<file path="config.mk">
export PLATFORM = ihp-sg13g2
export DESIGN_NAME = bus_rx_responder
export DESIGN_NICKNAME = d
export VERILOG_FILES = /design/src/rtl/bus_pkg.sv /design/src/rtl/frame_fifo.sv /design/src/rtl/bus_rx_responder.sv
export SDC_FILE = /design/constraint.sdc
export NUM_CORES = 1
export LEC_CHECK = 0
export ABC_AREA = 1
export ABC_CLOCK_PERIOD_IN_PS = 1300
export BUFFER_PORTS_ARGS = -buffer_cell sg13g2_buf_2
export CAP_MARGIN = 40
export CORE_MARGIN = 30
export CORE_UTILIZATION = 30
export CTS_BUF_LIST = sg13g2_buf_4
export CTS_CLUSTER_SIZE = 4
export DETAILED_ROUTE_END_ITERATION = 16
export GPL_ROUTABILITY_DRIVEN = 1
export PLACE_DENSITY = 0.49
export SLEW_MARGIN = 5
export SYNTH_ARGS = -nofsm -noshare
export SYNTH_HDL_FRONTEND = slang
export SYNTH_SLANG_ARGS = --single-unit
export TNS_END_PERCENT = 30
</file>
<file path="constraint.sdc">
create_clock -name clk -period 1.3 [get_ports clk]
set_input_delay 0.325 -clock clk [delete_from_list [all_inputs] [get_ports clk]]
set_output_delay 0.325 -clock clk [all_outputs]
set_load 0.005 [all_outputs]
</file>
<file path="src/rtl/bus_pkg.sv">
// Shared definitions for the 8-bit bus/valid/ack protocol: ids, header layout, rx FSM states.
// Latency: n/a (types and constants only).
// Backpressure: n/a.
package bus_pkg;

  // Endpoint ids carried in the header dest/src fields
  localparam logic [1:0] ID_B    = 2'b00;
  localparam logic [1:0] ID_SHA  = 2'b01;
  localparam logic [1:0] ID_RSP  = 2'b10;
  localparam logic [1:0] ID_CTRL = 2'b11;

  // Header byte layout: [7:6] dest, [5:4] src, [3:0] payload length minus one
  localparam int HDR_DEST_MSB = 7;
  localparam int HDR_DEST_LSB = 6;
  localparam int HDR_SRC_MSB  = 5;
  localparam int HDR_SRC_LSB  = 4;
  localparam int HDR_LEN_MSB  = 3;
  localparam int HDR_LEN_LSB  = 0;

  typedef enum logic [2:0] {
    IDLE    = 3'd0,
    PAYLOAD = 3'd1,
    CHECK   = 3'd2,
    ACK     = 3'd3,
    DROP    = 3'd4
  } rx_state_t;

  // One stored payload byte with its frame context (11 bits)
  typedef struct packed {
    logic [1:0] src;
    logic       last;
    logic [7:0] data;
  } fifo_entry_t;

  // Payload length 1..16 decoded from a header byte
  function automatic logic [4:0] hdr_len(input logic [7:0] hdr);
    return {1'b0, hdr[HDR_LEN_MSB:HDR_LEN_LSB]} + 5'd1;
  endfunction

endpackage

</file>
<file path="src/rtl/frame_fifo.sv">
// Payload FIFO with speculative write pointer: frames are written at wr_spec and only become
// visible to the reader once committed; rollback discards the uncommitted tail.
// Latency: committed entry readable the cycle after the commit edge; read data is combinational.
// Backpressure: writer must check free before starting a frame; reader pops via pop when rd_vld.
// Ports:
//   clk, rst          clock, synchronous active-high reset (empties the FIFO)
//   wr_en, wr_dat     speculative write of one entry at wr_spec
//   commit            wr_commit takes the post-write wr_spec value on this edge
//   rollback          wr_spec returns to wr_commit (has priority over wr_en)
//   pop               consume the entry at rd (ignored when rd_vld is low)
//   rd_dat, rd_vld    head entry and its valid (rd != wr_commit)
//   free              DEPTH - (wr_spec - rd)
module frame_fifo
  import bus_pkg::*;
#(
  parameter int DEPTH = 16
) (
  input  logic                     clk,
  input  logic                     rst,
  input  logic                     wr_en,
  input  fifo_entry_t              wr_dat,
  input  logic                     commit,
  input  logic                     rollback,
  input  logic                     pop,
  output fifo_entry_t              rd_dat,
  output logic                     rd_vld,
  output logic [$clog2(DEPTH):0]   free
);

  localparam int AW = $clog2(DEPTH);
  localparam int PW = AW + 1;

  fifo_entry_t   mem [DEPTH];
  logic [PW-1:0] rd;
  logic [PW-1:0] wr_spec;
  logic [PW-1:0] wr_commit;
  logic [PW-1:0] wr_spec_nxt;

  // Commit must include a byte written on the same edge, so it samples the next wr_spec
  always_comb begin
    wr_spec_nxt = wr_spec;
    if (rollback) begin
      wr_spec_nxt = wr_commit;
    end else if (wr_en) begin
      wr_spec_nxt = wr_spec + PW'(1);
    end
  end

  always_ff @(posedge clk) begin
    if (rst) begin
      rd        <= '0;
      wr_spec   <= '0;
      wr_commit <= '0;
    end else begin
      wr_spec <= wr_spec_nxt;
      if (commit) begin
        wr_commit <= wr_spec_nxt;
      end
      if (pop && rd_vld) begin
        rd <= rd + PW'(1);
      end
    end
  end

  always_ff @(posedge clk) begin
    if (wr_en && !rollback) begin
      mem[wr_spec[AW-1:0]] <= wr_dat;
    end
  end

  // Extra pointer MSB distinguishes full from empty; differences wrap naturally
  assign rd_vld = (rd != wr_commit);
  assign rd_dat = mem[rd[AW-1:0]];
  assign free   = PW'(DEPTH) - (wr_spec - rd);

endmodule

</file>
<file path="src/rtl/bus_rx_responder.sv">
// Bus target: stores frames addressed to MY_ID with commit/rollback and acks complete frames.
// Latency: ack and first out_valid one clk after the last frame byte.
// Backpressure: consumer stalls with out_ready=0; frames that do not fit are dropped unacked.
// Optional feature macro: BUS_RX_CHECKSUM_EN (trailing XOR checksum byte per frame).
// Ports:
//   clk, rst                  clock, synchronous active-high reset
//   bus_data, bus_valid       shared bus byte and its valid
//   ack                       one-cycle pulse when a frame is accepted
//   out_data/src/last/valid   committed payload byte, its frame source, end-of-frame flag
//   out_ready                 consumer accepts the byte on out_valid & out_ready
//   busy                      receiver FSM not in IDLE
module bus_rx_responder
  import bus_pkg::*;
#(
  parameter logic [1:0] MY_ID       = ID_RSP,
  parameter int         DEPTH       = 16,
  parameter int         TIMEOUT_CYC = 16
) (
  input  logic       clk,
  input  logic       rst,
  input  logic [7:0] bus_data,
  input  logic       bus_valid,
  output logic       ack,
  output logic [7:0] out_data,
  output logic [1:0] out_src,
  output logic       out_last,
  output logic       out_valid,
  input  logic       out_ready,
  output logic       busy
);

  localparam int PW = $clog2(DEPTH) + 1;
  localparam int TW = $clog2(TIMEOUT_CYC + 1);

  rx_state_t   state, state_nxt;
  logic [3:0]  len_m1, len_m1_nxt;
  logic [1:0]  src, src_nxt;
  logic [4:0]  byte_cnt, byte_cnt_nxt;
  logic [TW-1:0] idle_cnt, idle_cnt_nxt;
`ifdef BUS_RX_CHECKSUM_EN
  logic [7:0]  chk, chk_nxt;
`endif

  logic        fifo_wr_en;
  fifo_entry_t fifo_wr_dat;
  logic        fifo_commit;
  logic        fifo_rollback;
  fifo_entry_t fifo_rd_dat;
  logic        fifo_rd_vld;
  logic [PW-1:0] fifo_free;

  logic        mid_frame;
  logic        timeout;
  logic        hdr_accept;
  logic [4:0]  drop_last;

  frame_fifo #(
    .DEPTH(DEPTH)
  ) u_fifo (
    .clk      (clk),
    .rst      (rst),
    .wr_en    (fifo_wr_en),
    .wr_dat   (fifo_wr_dat),
    .commit   (fifo_commit),
    .rollback (fifo_rollback),
    .pop      (out_valid && out_ready),
    .rd_dat   (fifo_rd_dat),
    .rd_vld   (fifo_rd_vld),
    .free     (fifo_free)
  );

  assign mid_frame  = (state == PAYLOAD) || (state == CHECK) || (state == DROP);
  assign timeout    = mid_frame && !bus_valid && (idle_cnt == TW'(TIMEOUT_CYC - 1));
  assign hdr_accept = (bus_data[HDR_DEST_MSB:HDR_DEST_LSB] == MY_ID)
                      && (fifo_free >= PW'(hdr_len(bus_data)));

  // A dropped frame still occupies the bus for its full length, checksum byte included
`ifdef BUS_RX_CHECKSUM_EN
  assign drop_last = {1'b0, len_m1} + 5'd1;
`else
  assign drop_last = {1'b0, len_m1};
`endif

  always_ff @(posedge clk) begin
    if (rst) begin
      state    <= IDLE;
      len_m1   <= '0;
      src      <= '0;
      byte_cnt <= '0;
      idle_cnt <= '0;
`ifdef BUS_RX_CHECKSUM_EN
      chk      <= '0;
`endif
    end else begin
      state    <= state_nxt;
      len_m1   <= len_m1_nxt;
      src      <= src_nxt;
      byte_cnt <= byte_cnt_nxt;
      idle_cnt <= idle_cnt_nxt;
`ifdef BUS_RX_CHECKSUM_EN
      chk      <= chk_nxt;
`endif
    end
  end

  always_comb begin
    state_nxt     = state;
    len_m1_nxt    = len_m1;
    src_nxt       = src;
    byte_cnt_nxt  = byte_cnt;
    idle_cnt_nxt  = idle_cnt;
`ifdef BUS_RX_CHECKSUM_EN
    chk_nxt       = chk;
`endif
    fifo_wr_en    = 1'b0;
    fifo_wr_dat   = '0;
    fifo_commit   = 1'b0;
    fifo_rollback = 1'b0;
    ack           = 1'b0;

    // Idle-gap counter only runs mid-frame and restarts on every valid byte
    if (mid_frame) begin
      if (bus_valid) begin
        idle_cnt_nxt = '0;
      end else if (!timeout) begin
        idle_cnt_nxt = idle_cnt + TW'(1);
      end
    end

    case (state)
      IDLE: begin
        if (bus_valid) begin
          len_m1_nxt   = bus_data[HDR_LEN_MSB:HDR_LEN_LSB];
          src_nxt      = bus_data[HDR_SRC_MSB:HDR_SRC_LSB];
          byte_cnt_nxt = '0;
          idle_cnt_nxt = '0;
`ifdef BUS_RX_CHECKSUM_EN
          chk_nxt      = bus_data;
`endif
          state_nxt    = hdr_accept ? PAYLOAD : DROP;
        end
      end

      PAYLOAD: begin
        if (timeout) begin
          fifo_rollback = 1'b1;
          state_nxt     = IDLE;
        end else if (bus_valid) begin
          fifo_wr_en       = 1'b1;
          fifo_wr_dat.src  = src;
          fifo_wr_dat.last = (byte_cnt == {1'b0, len_m1});
          fifo_wr_dat.data = bus_data;
          byte_cnt_nxt     = byte_cnt + 5'd1;
`ifdef BUS_RX_CHECKSUM_EN
          chk_nxt          = chk ^ bus_data;
          if (byte_cnt == {1'b0, len_m1}) begin
            state_nxt = CHECK;
          end
`else
          if (byte_cnt == {1'b0, len_m1}) begin
            fifo_commit = 1'b1;
            state_nxt   = ACK;
          end
`endif
        end
      end

`ifdef BUS_RX_CHECKSUM_EN
      CHECK: begin
        if (timeout) begin
          fifo_rollback = 1'b1;
          state_nxt     = IDLE;
        end else if (bus_valid) begin
          if (bus_data == chk) begin
            fifo_commit = 1'b1;
            state_nxt   = ACK;
          end else begin
            fifo_rollback = 1'b1;
            state_nxt     = IDLE;
          end
        end
      end
`endif

      // Bus byte arriving during the ack cycle is not part of any frame
      ACK: begin
        ack       = 1'b1;
        state_nxt = IDLE;
      end

      DROP: begin
        if (timeout) begin
          fifo_rollback = 1'b1;
          state_nxt     = IDLE;
        end else if (bus_valid) begin
          if (byte_cnt == drop_last) begin
            state_nxt = IDLE;
          end else begin
            byte_cnt_nxt = byte_cnt + 5'd1;
          end
        end
      end

      default: begin
        state_nxt = IDLE;
      end
    endcase
  end

  // Outputs read as zero whenever nothing committed is waiting
  assign out_valid = fifo_rd_vld;
  assign out_data  = fifo_rd_vld ? fifo_rd_dat.data : 8'h00;
  assign out_src   = fifo_rd_vld ? fifo_rd_dat.src  : 2'b00;
  assign out_last  = fifo_rd_vld ? fifo_rd_dat.last : 1'b0;
  assign busy      = (state != IDLE);

endmodule
</file>
==> results of run 1 <==
## cells in the mapped netlist, drive strengths merged
| cell | count | area share |
|---|---|---|
| and3 | 4 | 0.0026 |
| o21ai | 293 | 0.14 |
| nand2b | 5 | 0.0023 |
| a21oi | 123 | 0.058 |
| nor3 | 13 | 0.0069 |
| a22oi | 4 | 0.0022 |
| nand3b | 1 | 0.00066 |
| a21o | 32 | 0.021 |
| inv | 124 | 0.036 |
| nand4 | 3 | 0.0017 |
| xor2 | 6 | 0.0045 |
| nor2b | 5 | 0.0023 |
| buf | 93 | 0.039 |
| nor2 | 47 | 0.019 |
| nand3 | 44 | 0.021 |
| dfrbpq | 214 | 0.54 |
| tiehi | 1 | 0.00038 |
| xnor2 | 11 | 0.0083 |
| a221oi | 2 | 0.0015 |
| nand2 | 246 | 0.094 |
## area by class of cell
cell class	count	area, um^2	area share
flip-flops and latches	214	10500	0.409
multi-input cells	839	7660	0.298
repair buffers	283	4300	0.167
tie cells	214	1550	0.0605
clock buffers	65	943	0.0367
inverters	124	717	0.0279
clock inverters	1	7.26	0.000283
## per-layer routing
layer	wire length [um]	GRT usage
Metal2	22600	0.132
Metal3	21400	0.105
Metal4	462	0.000519
Metal5	0	0
## sequential cells by signal, indices dropped and copies added (netlist names), named ones only
signal and cells:
byte_cnt 5, idle_cnt 5, len_m1 4, src 2, state 3, u_fifo.mem 176
u_fifo.rd 5, u_fifo.wr_commit 5, u_fifo.wr_spec 5
## kinds of logic after synthesis
| group | Yosys count | synth area share |
|---|---|---|
| xor+xnor | 17 | 0.0128 |
| flops | 214 | 0.542 |
| other cells | 1 | 0.000375 |
| simple gates | 368 | 0.150 |
| buf+inv | 217 | 0.0747 |
| compound gates | 454 | 0.220 |
## power breakdown
part / total, uW / internal (uW) / switching, uW
Clock: 3550 / 1820 / 1730
Sequential: 9180 / 9110 / 63.6
Combinational: 943 / 381 / 562
Total: 13700 / 11300 / 2350
## through the flow
step	setup slack (ps)	utilization	power (uW)	hold WS (ps)
detailed placement	-194	0.360	10100	280
floorplan	8.32	-	9780	267
global route	-624	0.400	14200	96.4
global placement	-188	0.360	10100	278
finish	-506	0.400	13700	140
CTS	-530	0.386	13700	113
## worst max-delay path, delay by kind of cell (launching register included)
family / cells / cell delay, ps
buffers and inverters: 5 / 410
AO/OA/AOI/OAI: 4 / 350
flip-flops: 1 / 220
AND/OR/NAND/NOR: 1 / 100
## what timing repair did
item | 4_1_cts | 5_1_grt
setup buffers | 15 | 22
hold endpoints to repair | 0 | 0
pin swaps | 37 | 75
resized for setup | 73 | 122
endpoints found under the setup margin | 141 | 193
## worst max-delay path by stage
stage / startpoint / to / slack (ps)
6_report: flip-flop / out_data[7] / -510
3_3_place_gp: flip-flop / out_data[3] / -190
3_5_place_dp: flip-flop / out_data[3] / -190
4_1_cts: flip-flop / out_data[3] / -530
2_1_floorplan: flip-flop / out_data[4] / 8
5_1_grt: flip-flop / out_data[1] / -620
==> flow_metrics.py, run 1 <==
metrics = {
    "min_path": {
        "holdCritStartpoint": "bus_data[4]",
        "hp-class": "in -> reg",
        "hold_depth": 3,
        "min_to": "src[0]",
    },
    "global_route": {
        "grt_overflow": 0,
        "grt_max_degree": 9,
        "grt_pass1_vias": 9811,
        "grt.total_usage": 0.0588,
        "antenna_found_initial": 0,
        "grt_pass1_wl_mm": 66.8,
    },
    "clocking": {
        "cts_tree": "built",
        "numCtsBuffers": 63,
        "insertion_delay_ps": 410,
        "cts_max_level": 3,
        "clk_pin_slew_ps": 40,
        "clk_path_buf_depth": 3,
        "cts_hold_buf": 0,
        "clockRootBuffer": "buf_4",
        "clock-sinks": 214,
    },
    "synthesis": {
        "syn_avg_cell_area_um2": 15.2,
        "yosysUniqueCellTypes": 28,
        "synthCells": 1271,
        "netlist_area_mm2": 0.0193,
        "synth_warnings": 1,
        "synth_seq_cells": 214,
        "yosysSeqAreaShare": 0.542,
    },
    "setup_path": {
        "path_max_fanout": 8,
        "cp_slowest_cell": "dfrbpq_2",
        "worstSetupPathType": "reg -> out",
        "start_kind": "flip-flop",
        "reg2reg_from": "state[0]",
        "reg2reg_slack_ps": -70,
        "worstPathArrival_ps": 1480,
        "cpPeakStageDelay_ps": 220,
        "end_kind": "output pin",
        "r2r_end": "u_fifo.wr_spec[2]",
        "reg2reg_depth": 14,
        "crit_chain": "inv_4, buf_8, buf_16, buf_8, o21ai_1, a21oi_1, o21ai_1, nand3_1, a21oi_1, buf_2",
        "worst-endpoint-required_ps": 980,
    },
    "layout": {
        "drive_gt1_frac": 0.206,
        "layout_common_cells": "o21ai_1, nand2_1, tiehi",
        "design_area_mm2": 0.0257,
        "area_delta_synth_final_pct": 32.9,
        "num-nets-final": 1751,
        "nFillCells": 4089,
        "instances_no_fill": 1740,
        "antenna_cells": 0,
        "layout_commonest_cell": "o21ai_1",
    },
    "timing": {
        "worst_slew_pin_slew_ps": 289,
        "final-setup-viol-count": 39,
        "finalSetupTns_ps": -5830,
        "skew_ps": 19.3,
        "fanout_violations": 0,
        "fin_crit_ps": 1810,
        "rsz0062_at_grt": "yes",
        "fmax_mhz": 554,
        "slew_violations": 0,
        "layout_setup_ws_ps": -506,
        "relSlewSlack": 0.885,
        "hold_viol": 0,
        "post-route-period-util": 1.39,
    },
    "placement": {
        "placedCellCount": 1642,
        "gp_congestion": 0.479,
        "numPortBuffers": 25,
        "placed_cell_area_mm2": 0.0231,
        "dpl.hpwl_mm": 33.7,
    },
    "floorplanning": {
        "fp.coreArea_mm2": 0.0642,
        "die_y_um": 314,
        "io_pins": 26,
        "initial_core_util": 0.301,
        "nWellTaps": 0,
        "rows": 67,
        "dieArea_mm2": 0.0985,
        "dieWidth_um": 314,
    },
    "drt": {
        "avgViaCountPerCell": 5.45,
        "dr.first_iter.drc_count": 352,
        "postRouteAntennaNets": 0,
        "wl_per_cell_um": 25.5,
        "drcViolationCount": 0,
        "vias": 9485,
        "dr.pass1.iters": 4,
        "drt_wl_total_mm": 44.4,
    },
    "power_and_ir_drop": {
        "peakVddDrop_mv": 8.04,
        "leakage_uw": 2.53,
        "powerDensity_mw_per_mm2": 532,
    },
    "run_status": {
        "violations": "setup timing",
        "status": "finished with violations",
    },
    "job": {
        "maxCapViolCount": 0,
    },
}
Note: power is estimated with default switching activity, not from simulation.
==> run 2: changes to the inputs <==
--- a/config.mk
+++ b/config.mk
@@ -19,5 +19,6 @@
 export SLEW_MARGIN = 5
 export SYNTH_ARGS = -nofsm -noshare
 export SYNTH_HDL_FRONTEND = slang
+export SYNTH_HIERARCHICAL = 1
 export SYNTH_SLANG_ARGS = --single-unit
 export TNS_END_PERCENT = 30
==> run 2 against run 1 <==
The flow still finishes with violations (setup timing). Final cell count rose by 3.4%. Count of clock-buffer cells in the layout did not move. Total power fell by 5.4%. Via count fell by 1.5%. Largest power group unchanged.
==> flow_metrics.py, run 2 <==
metrics = {
    "global_route": {
        "grtUsagemetal3": 0.0950,
        "grt_max_degree": 9,
        "grt_overflow": 0,
        "use_metal4": 0.000541,
        "grt_pass1_vias": 9768,
        "grt.total_usage": 0.0533,
        "grt_pass1_wl_mm": 64.2,
        "top_usage_layer": "Metal2",
        "antenna_found_initial": 0,
        "grtUsagemetal2": 0.120,
    },
    "layout": {
        "instances_no_fill": 1800,
        "fin_util": 0.397,
        "multi_input_area_mm2": 0.00816,
        "layout_common_cells": "o21ai_1, tiehi, nand2_1",
        "largest_reg_flops": 176,
        "area_delta_synth_final_pct": 31.3,
        "regArea_mm2": 0.0105,
        "drive_gt1_frac": 0.246,
        "layout_commonest_cell": "o21ai_1",
        "nFillCells": 4231,
        "num-nets-final": 1811,
        "antenna_cells": 0,
    },
    "timing": {
        "worst_slew_pin_slew_ps": 213,
        "rsz0062_at_grt": "yes",
        "fanout_violations": 0,
        "layout_setup_ws_ps": -515,
        "relSlewSlack": 0.915,
        "fin_crit_ps": 1810,
        "slew_violations": 0,
        "fmax_mhz": 551,
        "finalSetupTns_ps": -23390,
        "hold_viol": 0,
        "post-route-period-util": 1.40,
        "final-setup-viol-count": 197,
        "skew_ps": 20.5,
        "hold_ws_ps": 128,
    },
    "setup_path": {
        "start_kind": "flip-flop",
        "path_max_fanout": 8,
        "end_kind": "output pin",
        "worst-endpoint-required_ps": 980,
        "worstPathArrival_ps": 1490,
        "worstSetupPathType": "reg -> out",
    },
    "floorplanning": {
        "io_pins": 26,
        "nWellTaps": 0,
        "dieWidth_um": 318,
        "fp.coreArea_mm2": 0.0663,
        "dieArea_mm2": 0.101,
        "initial_core_util": 0.302,
        "rows": 68,
        "die_y_um": 318,
    },
    "synthesis": {
        "yosysUniqueCellTypes": 29,
        "ys_top_cells_by_area": "dfrbpq_1, o21ai_1, nand2_1, nand3_1, a21oi_1",
        "syn_avg_cell_area_um2": 15.1,
        "synth_seq_cells": 214,
        "synthCells": 1323,
        "ys.flop_type": "dfrbpq_1",
        "yosys.area.top_type": "dfrbpq_1",
        "synthMuxAreaShare": 0,
        "synth_xor_area_frac": 0.0160,
        "synth_top_area_share": 0.524,
        "synth_compound_area_frac": 0.156,
        "synthSimpleGateAreaFrac": 0.214,
        "post-synth-top-count-cell": "nand2_1",
        "yosysSeqAreaShare": 0.524,
        "synth_top_cells_by_count": "nand2_1, o21ai_1, dfrbpq_1",
        "synth_comb_area_leader": "simple AND/OR/NAND/NOR gates",
        "synth_warnings": 4,
        "netlist_area_mm2": 0.0200,
    },
    "run_status": {
        "violations": "setup timing",
        "status": "finished with violations",
    },
    "placement": {
        "dpl.hpwl_mm": 31.2,
        "placedCellCount": 1708,
        "numPortBuffers": 25,
        "gp_congestion": 0.481,
    },
    "drt": {
        "drt_wl_total_mm": 41.1,
        "wl_per_cell_um": 22.8,
        "postRouteAntennaNets": 0,
        "dr.first_iter.drc_count": 309,
        "drcViolationCount": 0,
        "dr.pass1.iters": 5,
        "vias": 9338,
        "avgViaCountPerCell": 5.19,
    },
    "clocking": {
        "cts_tree": "built",
        "clockRootBuffer": "buf_4",
        "insertion_delay_ps": 410,
        "clk_pin_slew_ps": 40,
        "clk_path_buf_depth": 3,
        "clock-sinks": 214,
        "cts_max_level": 3,
        "cts_hold_buf": 0,
        "numCtsBuffers": 63,
    },
    "job": {
        "maxCapViolCount": 0,
    },
    "power_and_ir_drop": {
        "p_seq_frac": 0.692,
        "clkPwrFrac": 0.277,
        "powerDensity_mw_per_mm2": 493,
        "swShare": 0.158,
        "leakage_uw": 2.63,
        "peakVddDrop_mv": 23.5,
        "p_int_uw": 10900,
        "p_sw_uw": 2050,
        "pwr-share-comb": 0.031,
        "p_total_uw": 12900,
    },
    "min_path": {
        "hp-class": "in -> reg",
    },
}
## run 2: cell count changes after synthesis, sizes merged, moves of 31 or more
cell,previous run,this run
nand3,44,118
nand2,246,302
o21ai,293,237
a21o,32,0
a21oi,123,92
nor2,47,78
## run 2: critical path: stages, from the launching register on
cell,delay (ps)
dfrbpq_2,200
buf_16,90
buf_16,80
buf_16,70
buf_16,70
o21ai_1,100
nand3_1,120
nand3_1,80
and2_1,90
nand2_1,50
inv_1,40
buf_2,80
## run 2: worst paths after layout
kind                    startpoint             endpoint  slack, ps  cells after the start
setup / recovery         flip-flop          out_data[7]       -510                     11
hold reg to reg   u_fifo/mem[8][8]     u_fifo/mem[8][8]        290                      2
hold / removal                 rst             state[2]        130                      2
setup reg to reg          state[0]  u_fifo/wr_commit[3]       -180                     14
## run 2: per-stage QoR
stage               area [um^2]  setup WS [ps]
finish                    26300           -515
floorplan                 21600          -17.8
global placement          24000           -340
CTS                       25800           -587
detailed placement        24000           -349
global route              26300           -721
## run 2: cell families after synthesis
logic type,after synthesis
compound gates,337
other cells,2
buf+inv,216
flops,214
xor+xnor,22
simple gates,532
## run 2: what timing repair did
| action | CTS | global route |
|---|---|---|
| resized for setup | 129 | 71 |
| setup buffers | 23 | 12 |
| pin swaps | 38 | 28 |
| setup endpoints to repair | 207 | 215 |
## run 2: cell type report
class	count	share of cell area
multi-input combinational	891	0.311
inverter	116	0.0259
timing repair buffer	299	0.168
tie	214	0.0591
clock buffer	65	0.0359
clock inverter	1	0.000276
sequential	214	0.400
## run 2: routing by layer
layer	up-vias	part of all wire	wire length (um)
Metal3	77	0.48	19600
Metal2	4030	0.51	21000
Metal4	2	0.012	482
Metal1	5229	-	-
Metal5	-	0.00017	7
## run 2: power groups by stage
stage | sequential (uW) | combinational, uW | clock, uW
2_1_floorplan | 9040 | 237 | 0
3_3_place_gp | 9050 | 364 | 0
3_5_place_dp | 9050 | 366 | 0
4_1_cts | 8950 | 389 | 3650
5_1_grt | 8940 | 463 | 3970
6_report | 8950 | 404 | 3590
==> run 3: changes to the inputs <==
--- a/config.mk
+++ b/config.mk
@@ -7,7 +7,7 @@
 export LEC_CHECK = 0
 export ABC_AREA = 1
 export ABC_CLOCK_PERIOD_IN_PS = 1300
-export BUFFER_PORTS_ARGS = -buffer_cell sg13g2_buf_2
+export BUFFER_PORTS_ARGS = -buffer_cell sg13g2_buf_4
 export CAP_MARGIN = 40
 export CORE_MARGIN = 30
 export CORE_UTILIZATION = 30
==> run 3 against run 2 <==
The flow still finishes with violations (setup timing). Register-to-register slack better by 30 ps. Count of clock-buffer cells in the layout unchanged. Clock skew is 8.3 ps lower. Total power rose by 0.42%. Critical path depth is 1 higher. Final cell count is 0.56% higher. Sequential share of layout area is 1.2 points lower. Die area stayed put. Worst setup slack better by 2.3 ps. Via count rose by 3.4%. Sequential cell count stayed put. Critical path type unchanged. Largest cell class unchanged. Largest power group unchanged.
==> flow_metrics.py, run 3 (synthesis results as in run 2) <==
metrics = {
    "drt": {
        "vias": 9655,
        "metal3WireLength_mm": 20.1,
        "dr.first_iter.drc_count": 334,
        "top_layer": "Metal5",
        "drt_wl_total_mm": 42.0,
        "dr.pass1.iters": 5,
        "drcViolationCount": 0,
        "wl_per_cell_um": 23.2,
        "avgViaCountPerCell": 5.33,
        "metal2_length_mm": 21.5,
        "postRouteAntennaNets": 0,
        "wl_metal4_um": 375,
    },
    "layout": {
        "antenna_cells": 0,
        "layout_commonest_cell": "o21ai_1",
        "num-nets-final": 1820,
        "regArea_mm2": 0.0105,
        "multi_input_area_mm2": 0.00822,
        "drive_gt1_frac": 0.264,
        "layout_common_cells": "o21ai_1, tiehi, dfrbpq_1",
        "area_delta_synth_final_pct": 35.4,
        "fin_util": 0.409,
        "nFillCells": 4214,
        "design_area_mm2": 0.0271,
        "largest_reg_flops": 176,
    },
    "timing": {
        "final-setup-viol-count": 197,
        "relSlewSlack": 0.848,
        "fmax_mhz": 552,
        "finalSetupTns_ps": -21190,
        "skew_ps": 12.1,
        "layout_setup_ws_ps": -512,
        "fin_crit_ps": 1810,
        "post-route-period-util": 1.39,
        "hold_viol": 0,
        "slew_violations": 0,
        "rsz0062_at_grt": "yes",
        "fanout_violations": 0,
        "worst_slew_pin_slew_ps": 381,
        "hold_ws_ps": 147,
    },
    "global_route": {
        "grt_pass1_wl_mm": 65.7,
        "grt_pass1_vias": 10100,
        "grt_max_degree": 9,
        "grt_overflow": 0,
        "grt.total_usage": 0.0542,
        "antenna_found_initial": 0,
    },
    "min_path": {
        "holdCritStartpoint": "bus_data[4]",
        "hold_depth": 3,
        "min_to": "src[0]",
        "hp-class": "in -> reg",
    },
    "setup_path": {
        "worst-endpoint-required_ps": 980,
        "end_kind": "output pin",
        "worstPathArrival_ps": 1490,
        "reg2reg_slack_ps": -150,
        "worstSetupPathType": "reg -> out",
        "path_max_fanout": 7,
        "crit_chain": "buf_8, buf_16, buf_8, nand2_1, o21ai_1, a21oi_1, o21ai_1, nand3_1, nand2_1, nand2_2, inv_2, buf_8",
        "reg2reg_from": "state[1]",
        "path_common_cell": "buf_8",
        "cp_slowest_cell": "dfrbpq_2",
        "cpPeakStageDelay_ps": 250,
        "reg2reg_depth": 15,
        "r2r_end": "u_fifo/mem[5][3]",
        "start_kind": "flip-flop",
    },
    "run_status": {
        "status": "finished with violations",
        "violations": "setup timing",
    },
    "power_and_ir_drop": {
        "leakage_uw": 2.59,
        "powerDensity_mw_per_mm2": 479,
        "peakVddDrop_mv": 6.89,
    },
    "clocking": {
        "cts_max_level": 3,
        "insertion_delay_ps": 390,
        "numCtsBuffers": 63,
        "clock-sinks": 214,
        "cts_tree": "built",
        "clk_pin_slew_ps": 40,
        "clk_path_buf_depth": 3,
        "clockRootBuffer": "buf_4",
    },
    "placement": {
        "numPortBuffers": 25,
        "dpl.hpwl_mm": 31.3,
        "pre_cts_ws_ps": -302,
        "placed_cell_area_mm2": 0.0242,
        "gp_congestion": 0.481,
    },
    "floorplanning": {
        "dieArea_mm2": 0.101,
        "rows": 68,
        "io_pins": 26,
        "fp.coreArea_mm2": 0.0663,
        "initial_core_util": 0.302,
        "die_y_um": 318,
        "dieWidth_um": 318,
        "nWellTaps": 0,
    },
    "job": {
        "maxCapViolCount": 0,
    },
}
[run 3: cell count changes in the layout (fill, tap and decap cells not counted), moves of 7 or more]
| cell | delta |
|---|---|
| nand2_1 | -32 |
| inv_1 | -8 |
| buf_4 | +23 |
| buf_16 | +13 |
| nand2_2 | +32 |
| a21oi_1 | +8 |
| buf_2 | -31 |
| a21oi_2 | -8 |
| inv_2 | +7 |
[run 3: routing by layer]
layer,vias to the layer above,track usage
Metal1,5251,-
Metal2,4308,0.122
Metal3,92,0.0970
Metal4,4,0
Metal5,-,0
[run 3: critical path, delay by kind of cell (launching register included)]
family	cells	cell delay [ps]
flops	1	250
compound gates	3	170
buf+inv	5	390
simple gates	4	280
[run 3: per-stage QoR]
step | std cells | power [uW]
global route | 1810 | 13500
CTS | 1797 | 13000
detailed placement | 1701 | 9440
global placement | 1700 | 9440
finish | 1810 | 13000
floorplan | 1535 | 9280
[run 3: timing repair]
item / 4_1_cts / 5_1_grt
hold buffers: 0 / 0
pin swaps: 41 / 48
setup buffers: 30 / 25
cloned: 0 / 0
endpoints found under the setup margin: 202 / 217
resized for setup: 127 / 138
[run 3: worst max path at each step]
stage                     slack, ps      start  cells after the start                end
final                          -510  flip-flop                     12           out_last
after global routing           -700  flip-flop                     11        out_data[7]
after CTS                      -570  flip-flop                     11        out_data[4]
after detailed placement       -300  bus_valid                     11   u_fifo/mem[1][8]
after global placement         -300  bus_valid                     11   u_fifo/mem[1][7]
after floorplan                 -20   state[1]                     12  u_fifo/mem[12][8]
[run 3: area by class of cell]
| class | instances | share of cell area |
|---|---|---|
| clock buffers | 65 | 0.0348 |
| tie cells | 214 | 0.0573 |
| clock inverters | 2 | 0.000402 |
| inverters | 116 | 0.0258 |
| flip-flops and latches | 214 | 0.387 |
| multi-input cells | 891 | 0.303 |
| repair buffers | 308 | 0.191 |
[run 3: where the power goes]
group          switching, uW  total, uW  internal, uW
logic                    279        463           184
clock network           1750       3580          1820
registers               19.6       8950          8930
